**config.mk**
```make
export PLATFORM = ihp-sg13g2
export DESIGN_NAME = fetch_unit
export DESIGN_NICKNAME = d
export VERILOG_FILES = /design/src/rtl/fetch_unit.sv
export SDC_FILE = /design/constraint.sdc
export NUM_CORES = 1
export LEC_CHECK = 0
export ABC_AREA = 1
export BUFFER_PORTS_ARGS = -buffer_cell sg13g2_buf_1
export CAP_MARGIN = 20
export CORE_ASPECT_RATIO = 0.5
export CORE_MARGIN = 20
export CORE_UTILIZATION = 56
export CTS_CLUSTER_DIAMETER = 200
export DETAILED_ROUTE_END_ITERATION = 16
export PLACE_DENSITY = 0.89
export SYNTH_ARGS = -nofsm -noshare
export SYNTH_HDL_FRONTEND = slang
export SYNTH_SLANG_ARGS = --single-unit
export TNS_END_PERCENT = 20
```
**constraint.sdc**
```tcl
create_clock -name clk -period 7.94 [get_ports clk]
set_input_delay 1.191 -clock clk [delete_from_list [all_inputs] [get_ports clk]]
set_output_delay 1.191 -clock clk [all_outputs]
set_load 0.02 [all_outputs]
```
**src/rtl/fetch_unit.sv**
```systemverilog
// Instruction fetch sequencer: fetches one word, holds it while the datapath
// executes, then steps the PC (sequential, branch, jump or jr) or halts.
module fetch_unit #(
  parameter logic [31:0] RESET_PC = 32'h0000_0000
) (
  input  logic        clk,
  input  logic        rst,
  output logic        imem_req,
  output logic [31:0] imem_addr,
  input  logic [31:0] imem_rdata,
  input  logic        imem_ack,
  input  logic        branch,
  input  logic        zero,
  input  logic        jump,
  input  logic        adr_r31,
  input  logic [31:0] jr_target,
  input  logic        hold,
  output logic [31:0] instr,
  output logic [5:0]  opcode,
  output logic        instr_valid,
  output logic [31:0] pc,
  output logic [31:0] pc_plus4,
  output logic        halted
);

  typedef enum logic [1:0] {FETCH, EXEC, HALT} state_t;

  localparam logic [5:0] OP_HALT = 6'b111111;

  state_t      state, state_next;
  logic        load_instr, load_pc;
  logic [31:0] next_pc, branch_off;

  // NOTE: state-holding logic uses non-blocking (<=) so every register samples
  // pre-edge values; blocking here would create order-dependent simulation.
  always_ff @(posedge clk or posedge rst) begin
    if (rst) state <= FETCH;
    else     state <= state_next;
  end

  // NOTE: every output of this block gets a default first, so no path can
  // leave a signal unassigned and infer a latch.
  always_comb begin
    state_next = state;
    load_instr = 1'b0;
    load_pc    = 1'b0;
    case (state)
      FETCH: begin
        if (imem_ack) begin
          load_instr = 1'b1;
          state_next = EXEC;
        end
      end
      EXEC: begin
        if (!hold) begin
          if (opcode == OP_HALT) begin
            state_next = HALT;
          end else begin
            load_pc    = 1'b1;
            state_next = FETCH;
          end
        end
      end
      HALT:    state_next = HALT;
      default: state_next = FETCH;
    endcase
  end

  always_ff @(posedge clk or posedge rst) begin
    if (rst) begin
      pc    <= RESET_PC;
      instr <= '0;
    end else begin
      if (load_pc)    pc    <= next_pc;
      if (load_instr) instr <= imem_rdata;
    end
  end

  assign pc_plus4   = pc + 32'd4;
  assign branch_off = {{14{instr[15]}}, instr[15:0], 2'b00};

  // jr wins over jump, jump over a taken branch; all sums wrap at 2^32.
  always_comb begin
    next_pc = pc_plus4;
    if (adr_r31)              next_pc = jr_target & 32'hFFFF_FFFC;
    else if (jump)            next_pc = {pc_plus4[31:28], instr[25:0], 2'b00};
    else if (branch && zero)  next_pc = pc_plus4 + branch_off;
  end

  // Handshake/status outputs come straight from the state register.
  assign imem_req    = (state == FETCH);
  assign instr_valid = (state == EXEC);
  assign halted      = (state == HALT);
  assign imem_addr   = pc;
  assign opcode      = instr[31:26];

endmodule
```
# [After elaboration in Yosys (flattened, before gate mapping)]
# Index checks and enable logic that the tools add are counted.
[word_totals] n_memories=0 wordCells=25 ram_bits=0 inputBits=72 latch_bits=0 regBits=66 rom_bits=0 output_inout_bits=137
[classes] n_shift=0 n_div=0 n_bitwise=0 n_mux=12 n_lt_le_gt_ge=0 n_addsub=2 reduce_logical=3 multipliers=0 eq_ne=5
[op_table] operator="32-bit two-way mux" n=3
[op_table] operator="32-bit by 3-bit adder with 32-bit output, second input constant" n=1
[op_table] operator="32-bit adder" n=1
[op_table] operator="6-bit == test, second input constant" n=1
[op_table] operator="2-bit two-way mux" n=3
[op_table] operator="2-bit one-hot mux with 3 select lines" n=1
[op_table] operator="1-bit two-way mux" n=5
[op_table] operator="2-bit by 1-bit == test with 1-bit output, second input constant" n=1
[op_table] operator="2-bit == test, second input constant" n=1
[op_table] operator="2-bit zero test" n=1
[op_table] operator="2-bit by 1-bit inequality test with 1-bit output, second input constant" n=1
[op_table] operator="2-bit inequality test, second input constant" n=1
[op_table] operator="2-bit AND reduction" n=1
[op_table] operator="1-bit logical AND" n=1

# [Depth between registers and ports, before layout]
# Gate-level depths: netlist (run 1).
[depth] depth_word=5 mapped_depth=39 ltp_nobuf=38

# [Worst setup path before layout (run 1)]
# OpenSTA, ideal clock, no wires.
[synth_path] kind="reg2out" start="register pc[2], in the netlist imem_addr[2]" end="output port pc_plus4[31]" slack_ps=4003 t_arrival_ps=2746 stages_incl_launch_ff=26 path_buffers=1 cell_sequence="dfrbpq_1 -> buf_8 -> nand3_1 -> nor2_2 -> nand2_2 -> nor2_2 -> nand2_2 -> nor2_2 -> nand2_2 -> nor2_2 -> nand4_1 -> nor3_2 -> nand3_1 -> nor2_2 -> inv_2 -> nor3_2 -> nand3_1 -> nand2b_2 -> nor2_2 -> nand2_1 -> nor2_1 -> inv_1 -> nor3_2 -> nand2_1 -> xor2_1 -> inv_1"
[synth_via] elab_chain_len=1
[synth_lines] element="start, declared" line="21" rtl="output logic [31:0] pc,"
[synth_lines] element="start signal, assigned" line="74" rtl="if (load_pc) pc <= next_pc;"
[synth_lines] element="32-bit by 3-bit adder with 32-bit output" line="79" rtl="assign pc_plus4 = pc + 32'd4;"
[synth_lines] element="end, declared" line="22" rtl="output logic [31:0] pc_plus4,"
# No other way between the ends.

# [Worst setup path in the final report (run 1)]
[layout_path] start="register pc[3], in the netlist imem_addr[3]" end="output port pc_plus4[31]"
# Same word-level chain as after synthesis.

==> results of run 1 <==
-- through the flow --
stage                     hold slack [ns]  std cells  utilization  area [um2]
after global routing                0.339        917        0.737       10900
after CTS                           0.316        917        0.737       10900
final                               0.316        917        0.737       10900
after global placement              0.295        900        0.687       10200
after floorplan                     0.302        726            -        8930
after detailed placement            0.312        900        0.687       10200
-- worst paths after layout --
path | start | end | slack (ns) | depth (start not counted)
min | instr[19] | instr[19] | 0.32 | 2
max in group asynchronous | rst | instr[30] | 5.89 | 5
max reg2reg | imem_addr[3] | imem_addr[31] | 3.90 | 28
max | imem_addr[3] | pc_plus4[31] | 3.07 | 25
min in group asynchronous | rst | instr[10] | 1.20 | 2
min reg2reg | instr[19] | instr[19] | 0.32 | 2
-- per-layer routing --
layer	vias up	global-route usage	share of wire
Metal5	-	0	0.0011
Metal4	3	0.00165	0.045
Metal3	195	0.173	0.41
Metal2	2503	0.317	0.54
Metal1	2747	-	-
-- worst max-delay path: stages (launching register included) --
cell and delay (ns):
dfrbpq_1 0.25, nand3_1 0.21, nor2_2 0.12, nand2_2 0.08
nor2_2 0.10, nand2_2 0.08, nor2_2 0.09, nand2_2 0.09
nor2_2 0.10, nand4_1 0.26, nor3_2 0.19, nand3_1 0.20
nor2_2 0.13, inv_2 0.05, nor3_2 0.13, nand3_1 0.20
nand2b_2 0.18, nor2_2 0.08, nand2_1 0.09, nor2_1 0.13
inv_1 0.08, nor3_2 0.13, nand2_1 0.09, xor2_1 0.12
inv_1 0.07, buf_1 0.14
-- state kept, by name, summed over array words and instances, names as in the netlist --
| register | count |
|---|---|
| state | 2 |
| imem_addr | 30 |
| instr | 32 |
-- synth_stat cells, drive strengths merged --
| cell type | number | share of area |
|---|---|---|
| a21o | 4 | 0.0057 |
| a21oi | 68 | 0.070 |
| a221oi | 17 | 0.028 |
| a22oi | 21 | 0.026 |
| and2 | 8 | 0.0082 |
| buf | 72 | 0.062 |
| dfrbpq | 64 | 0.35 |
| inv | 109 | 0.067 |
| mux2 | 16 | 0.033 |
| nand2 | 102 | 0.088 |
| nand2b | 12 | 0.013 |
| nand3 | 33 | 0.034 |
| nand3b | 4 | 0.0057 |
| nand4 | 3 | 0.0037 |
| nor2 | 78 | 0.066 |
| nor2b | 9 | 0.0096 |
| nor3 | 7 | 0.0096 |
| o21ai | 54 | 0.055 |
| tielo | 1 | 0.00082 |
| xnor2 | 32 | 0.052 |
| xor2 | 7 | 0.011 |
-- cell type report --
type,count,area share
clock buffers,17,0.0686
inverters,109,0.0545
multi-input cells,475,0.422
repair buffers,246,0.164
flip-flops and latches,64,0.287
tie cells,6,0.00399
-- power by group through the flow --
stage,Sequential (mW),Combinational [mW],Clock (mW)
final,0.407,0.0322,0.420
after global routing,0.407,0.0355,0.436
after CTS,0.407,0.0316,0.423
after global placement,0.410,0.0304,0
after floorplan,0.411,0.0164,0
after detailed placement,0.410,0.0313,0
-- cell families (layout without fill, tap and decap cells) --
logic type / count (synthesis) / count (layout) / share of synthesized area
buffers and inverters: 181 / 372 / 0.129
muxes: 16 / 16 / 0.0326
xor gates and xnor gates: 39 / 39 / 0.0636
DFF: 64 / 64 / 0.352
AOI/OAI and AO/OA: 164 / 164 / 0.184
and+or+nand+nor: 256 / 256 / 0.238
other: 1 / 6 / 0.000816
==> metrics.txt, run 1 <==
CTS tree built; Final ANT Viol Nets 0; Pins Over Slew Limit 0; pin count of the biggest net entering global routing 17; gr ovfl total 0; CTS buffer count 17; post-synthesis sequential area ratio 0.352; dpl hpwl between 20000 and 25000 um; number of global-route vias before repair roughly 5300; post-synthesis average cell area between 10 and 15 um2; Reg power frac 0.474; Req. time, crit path slightly below 7 ns; Area Overhead vs Synth 22.7%; WL Metal2 between 10000 and 15000 um; Setup Viol. Count Final 0; commonest non-fill, non-tap cell in the layout buf_1; max frequency 205 MHz; outcome finished with violations; Max-Cap Viols 0; first-pass GRT wire length 37500 um; Crit. End Element primary output; Total Routing Usage GR 0.118; WL final between 20000 and 25000 um; unrepaired setup endpoints after global routing no; postcts setup bufs 0; sw frac 0.164; htree depth 4; Multi-input gate area 0.00461 mm2; # diodes 0; First DRT Iteration DRCs 468; YS warnings 1; clock sink total 64; Worst VDD drop a little over 0.004 V; Mapped Cells between 700 and 800; Setup WS pre-CTS around 3.5 ns; Via Count around 5400; hold crit path type flip-flop to flip-flop; #FFs+latches synth between 60 and 70; Vias/cell around 5.9; IO buf count 200; Slew headroom 0.844; Storage cell area between 0.003 and 0.004 mm2; die height 129 um; core area about 0.015 mm2; clock transition at the registers of the reported paths about 0.03 ns; Post-CTS Hold Fix Bufs 0; Combinational Power Share 0.038; Int Pwr approximately 700 uW; share of cells above drive strength 1 0.0469; total iterations of the first detailed-routing run 4; Final TNS setup 0 ns; Psw between 100 and 150 uW; Yosys cell types 31; deepest clock path buffer count 2; final worst-path cycle share 0.613; Top-Level Pins ~210; die width around 220 um; CP max FO 7; Tap Cells 0; initial antenna violation count 0; root buffer cell buf_8; Clk Latency, worst-skew pair about 0.30 ns; failing checks fanout limit; kind of critical path flip-flop to primary output; WL/cell approximately 27 um; CP arrival roughly 3.7 ns; post-route minimum period about 4.9 ns; # DRC 0; post-synthesis cell area between 0.008 and 0.009 mm2; die area between 0.02 and 0.03 mm2; CTS resizes 0; row count 22; Leak between 300 and 400 nW; Hold Fails Final Rpt 0; WL Metal3 ~10000 um; pwr/cell area ~79 mW/mm2; RD Place Congestion around 0.58; overall power 859 uW; worst slew pin tran 0.390 ns; setup ws final around 3 ns; max-fanout violation count 1; clock group share of total power 0.489; clock skew around 0.014 ns; Metal4 wire length approximately 1100 um; fillcell total roughly 730; most frequent cells in the layout buf_1 (246), inv_1 (108), nand2_1 (90), nor2_1 (71), a21oi_1 (67); fin nets a little under 1000; nature of the critical path startpoint flip-flop; Initial Util 0.601
No activity file was read; power rests on OpenSTA's default activity.
==> run 2: changes to the inputs <==
CORE_UTILIZATION = 52   (was 56)
PLACE_DENSITY = 0.83   (was 0.89)
clock period = 4.75 ns   (was 7.94 ns; I/O delays follow)
==> metrics.txt, run 2 (synthesis results as in run 1) <==
hold crit path type flip-flop to flip-flop; Crit. path cell count 26; fin nets 993; Leak 380 nW; CTS resizes 0; die area approximately 0.030 mm2; Initial Util 0.554; nature of the critical path startpoint flip-flop; first-pass GRT wire length around 37000 um; pin count of the biggest net entering global routing 17; most frequent cells in the layout buf_1 (247), inv_1 (108), nand2_1 (90), nor2_1 (71), a21oi_1 (67); clock transition at the registers of the reported paths about 0.03 ns; root buffer cell buf_8; fillcell total between 800 and 900; overall power approximately 1.4 mW; Setup Viol. Count Final 0; Max-Cap Viols 0; CTS tree built; # diodes 0; failing checks fanout limit; IO buf count 200; Clk Latency, worst-skew pair around 0.30 ns; Metal4 wire length between 1000 and 1500 um; final worst-path cycle share 0.897; kind of critical path flip-flop to primary output; pwr/cell area ~130 mW/mm2; Critical-path top delay cell dfrbpq_1; Reg2Reg Capture Point imem_addr[31]; Area Overhead vs Synth 23.0%; Total Routing Usage GR 0.109; Final TNS setup 0 ns; CP max FO 7; commonest non-fill, non-tap cell in the layout buf_1; die width ~220 um; Slew headroom 0.842; outcome finished with violations; Max stage delay on crit path 0.25 ns; most frequent CP cell nor2_2; Tap Cells 0; clock skew roughly 0.0055 ns; Crit. End Element primary output; worst reg2reg startpoint imem_addr[3]; WL final between 20000 and 25000 um; initial antenna violation count 0; Req. time, crit path about 4.0 ns; htree depth 4; Crit path buffers/inverters 5; Pins Over Slew Limit 0; hold path depth 2; gr ovfl total 0; Post-Layout Cell Count ~920; WL/cell 26.8 um; placed insts 900; Largest Register instr; Worst VDD drop around 0.0061 V; R2R setup slack 0.96 ns; Vias/cell 5.83; number of global-route vias before repair roughly 5300; CTS buffer count 17; share of cells above drive strength 1 0.0479; Top-Level Pins about 210; core area roughly 0.016 mm2; Hold Fails Final Rpt 0; Via Count around 5400; max-fanout violation count 1; WL Metal2 between 10000 and 15000 um; hold endpoint instr[19]; cell family with most CP delay simple AND/OR/NAND/NOR gates; row count 23; unrepaired setup endpoints after global routing no; total iterations of the first detailed-routing run 4; Reg2Reg Depth 29; worst min-delay path startpoint instr[19]; Post-DP Area roughly 0.01 mm2; clock sink total 64; die height roughly 130 um; CP arrival ~3.6 ns; dpl hpwl 20600 um; max frequency approximately 230 MHz; Final ANT Viol Nets 0; post-route minimum period ~4.3 ns; max reg flops 32; First DRT Iteration DRCs approximately 350; worst slew pin tran between 0.3 and 0.4 ns; deepest clock path buffer count 2; RD Place Congestion approximately 0.56; design area roughly 0.011 mm2; # DRC 0; WL Metal3 10000 um
[run 2: cell count changes in the layout (fill, tap and decap cells not counted), sizes merged]
cell  before  now
buf      263  265
[run 2: final cells by class]
class / instances / area, um2 / area share
clock buffers: 17 / 749 / 0.0685
inverters: 109 / 595 / 0.0544
multi-input cells: 475 / 4610 / 0.421
flip-flops and latches: 64 / 3140 / 0.287
tie cells: 6 / 43.5 / 0.00398
repair buffers: 248 / 1810 / 0.165
[run 2: what timing repair did]
| item | 4_1_cts | 5_1_grt |
|---|---|---|
| endpoints found under the setup margin | 0 | 2 |
| setup buffers | 0 | 2 |
| hold buffers | 0 | 0 |
[run 2: worst max-delay path by stage]
stage / start / to / slack [ns]
2_1_floorplan: imem_addr[2] / pc_plus4[31] / 1.29
3_3_place_gp: imem_addr[3] / pc_plus4[31] / 0.88
3_5_place_dp: imem_addr[3] / pc_plus4[31] / 0.69
4_1_cts: imem_addr[3] / pc_plus4[31] / 0.34
5_1_grt: imem_addr[3] / pc_plus4[31] / 0.07
6_report: imem_addr[3] / pc_plus4[31] / 0.49
[run 2: routing by layer]
metal   share of wire  GRT usage  vias to the layer above
Metal1              -          -                     2747
Metal2           0.55      0.288                     2432
Metal3           0.41      0.162                      175
Metal4          0.042    0.00344                        3
Metal5        0.00081          0                        -
[run 2: stage by stage]
stage / hold WS, ns / utilization / setup WS, ns
2_1_floorplan: 0.302 / - / 1.29
3_3_place_gp: 0.296 / 0.633 / 0.881
3_5_place_dp: 0.298 / 0.633 / 0.694
4_1_cts: 0.308 / 0.680 / 0.345
5_1_grt: 0.331 / 0.681 / 0.0713
6_report: 0.313 / 0.681 / 0.489
[run 2: power breakdown]
part	internal [mW]	total, mW	switching (mW)
Sequential	0.680	0.680	0
Clock	0.503	0.703	0.199
Combinational	0.0173	0.0537	0.0363
Total	1.20	1.44	0.236
[run 2: worst register-to-register path, delay by kind of cell, from the launching register on]
family,cells,stage delay [ns]
compound gates,2,0.19
xor+xnor,2,0.41
buf+inv,2,0.17
flops,1,0.25
simple gates,23,2.66
==> run 3: changes to the inputs <==
ABC_AREA = unset   (was 1)
CORE_UTILIZATION = 55   (was 52)
==> metrics.txt, run 3 <==
Max-Cap Viols 0; deepest clock path buffer count 2; Req. time, crit path a little over 4 ns; R2R setup slack between 1.5 and 2 ns; total iterations of the first detailed-routing run 5; kind of critical path flip-flop to primary output; die area 0.0348 mm2; # diodes 0; dpl hpwl about 26000 um; cell with the most instances after synthesis buf_1; First DRT Iteration DRCs just under 700; Synth top area share 0.272; post-route minimum period around 3.3 ns; max frequency 302 MHz; Crit. End Element primary output; hold crit path type flip-flop to flip-flop; # DRC 0; fillcell total ~1100; htree depth 4; overall power about 3.5 mW; post-synthesis cell area between 0.01 and 0.015 mm2; Leak ~500 nW; Min Hold Slack between 0.3 and 0.4 ns; most frequent cells in the layout buf_1 (282), o21ai_1 (79), nand2_1 (73), nor2_1 (73), dfrbpq_1 (64); clock skew about 0.0053 ns; first-pass GRT wire length 47400 um; pwr/cell area roughly 270 mW/mm2; Post-CTS Hold Fix Bufs 0; row count 26; die height roughly 140 um; max-fanout violation count 1; unrepaired setup endpoints after global routing no; WL final around 32000 um; IO buf count 200; Commonest cells post-synth buf_1 (102), o21ai_1 (79), nand2_1 (73), nor2_1 (73), dfrbpq_1 (64); RD Place Congestion roughly 0.56; #FFs+latches synth 64; core area ~0.02 mm2; Top-Level Pins about 210; Tap Cells 0; post-synthesis sequential area ratio 0.272; root buffer cell buf_8; WL Metal2 16900 um; Compound-Gate Fraction of Synth Area 0.172; CP arrival about 2.6 ns; Setup Viol. Count Final 0; Total Routing Usage GR 0.119; Final ANT Viol Nets 0; simple-gate share of the synthesized area 0.299; Hold Fails Final Rpt 0; Worst VDD drop ~0.0031 V; CP max FO 8; fin nets between 1000 and 1500; die width about 240 um; commonest non-fill, non-tap cell in the layout buf_1; Metal4 wire length 1900 um; max reg flops 32; failing checks fanout limit; top cells by area, synth dfrbpq_1 (27%), mux2_1 (9.1%), buf_1 (6.4%); Slew headroom 0.786; CTS buffer count 17; clock transition at the registers of the reported paths 0.03 ns; initial antenna violation count 0; final worst-path cycle share 0.697; WL Metal3 roughly 13000 um; Pins Over Slew Limit 0; Largest Register instr; postcts setup bufs 0; Yosys cell types 37; Initial Util 0.573; WL/cell ~30 um; Mapped Cells around 900; Vias/cell approximately 6.7; outcome finished with violations; CTS resizes 0; Area Overhead vs Synth 14.8%; number of global-route vias before repair between 6000 and 7000; YS warnings 1; Via Count 7179; Clk Latency, worst-skew pair 0.30 ns; largest family of logic cells by synthesized area simple AND/OR/NAND/NOR gates; pin count of the biggest net entering global routing 17; clock sink total 64; Final TNS setup 0 ns; xor-xnor portion of the synthesized cell area 0.0403; Yosys top cell by area dfrbpq_1; post-synthesis average cell area 12.8 um2; share of cells above drive strength 1 0.0326; worst slew pin tran around 0.54 ns; post-synthesis mux area share 0.0930; CTS tree built; nature of the critical path startpoint flip-flop; Main synth FF type dfrbpq_1; gr ovfl total 0
[run 3: layout make-up]
type / count / area [um2] / share of cell area
Multi-Input combinational cell: 651 / 6960 / 0.526
Sequential cell: 64 / 3140 / 0.237
Timing Repair Buffer: 282 / 2050 / 0.155
Clock buffer: 17 / 749 / 0.0566
Inverter: 53 / 290 / 0.0219
Tie cell: 6 / 43.5 / 0.00329
[run 3: metrics by stage]
| stage | std cells | area (um2) | util | setup slack [ns] |
|---|---|---|---|---|
| CTS | 1073 | 13200 | 0.658 | 1.49 |
| global placement | 1056 | 12500 | 0.621 | 1.80 |
| finish | 1073 | 13200 | 0.658 | 1.44 |
| global route | 1073 | 13200 | 0.658 | 1.26 |
| floorplan | 903 | 11600 | - | 2.35 |
| detailed placement | 1056 | 12500 | 0.621 | 1.73 |
[run 3: critical path, stage by stage, from the launching register on]
cell and delay [ns]:
dfrbpq_1 0.27, and4_1 0.31, nand4_1 0.31, nor4_2 0.41, nand3_1 0.34, nor2_2 0.20, nand2_1 0.12, xnor2_1 0.16
buf_1 0.17
[run 3: per-layer routing]
metal   vias to the layer above  share of wire  GRT usage
Metal4                       12          0.060    0.00439
Metal1                     3489              -          -
Metal3                      369           0.41      0.176
Metal5                        -         0.0024          0
Metal2                     3309           0.53      0.311
[run 3: cells by family (layout without fill, tap and decap cells)]
group,count (synthesis),in the layout
buffers and inverters,182,352
and+or+nand+nor,364,364
AOI/OAI and AO/OA,196,196
DFF,64,64
muxes,59,59
xor gates and xnor gates,32,32
other,1,6
[run 3: report_power, final]
group / switching, mW / internal [mW]
Sequential: 0.154 / 0.960
Combinational: 1.09 / 0.597
Clock: 0.207 / 0.503
[run 3: path summary, 6_finish.rpt]
check / from / endpoint / depth (start not counted)
setup / recovery: imem_addr[9] / pc_plus4[31] / 8
hold / removal: instr[9] / instr[9] / 1
setup reg to reg: imem_addr[2] / imem_addr[27] / 13
hold reg to reg: instr[9] / instr[9] / 1
max in group asynchronous: rst / imem_addr[27] / 4
min in group asynchronous: rst / imem_addr[2] / 2
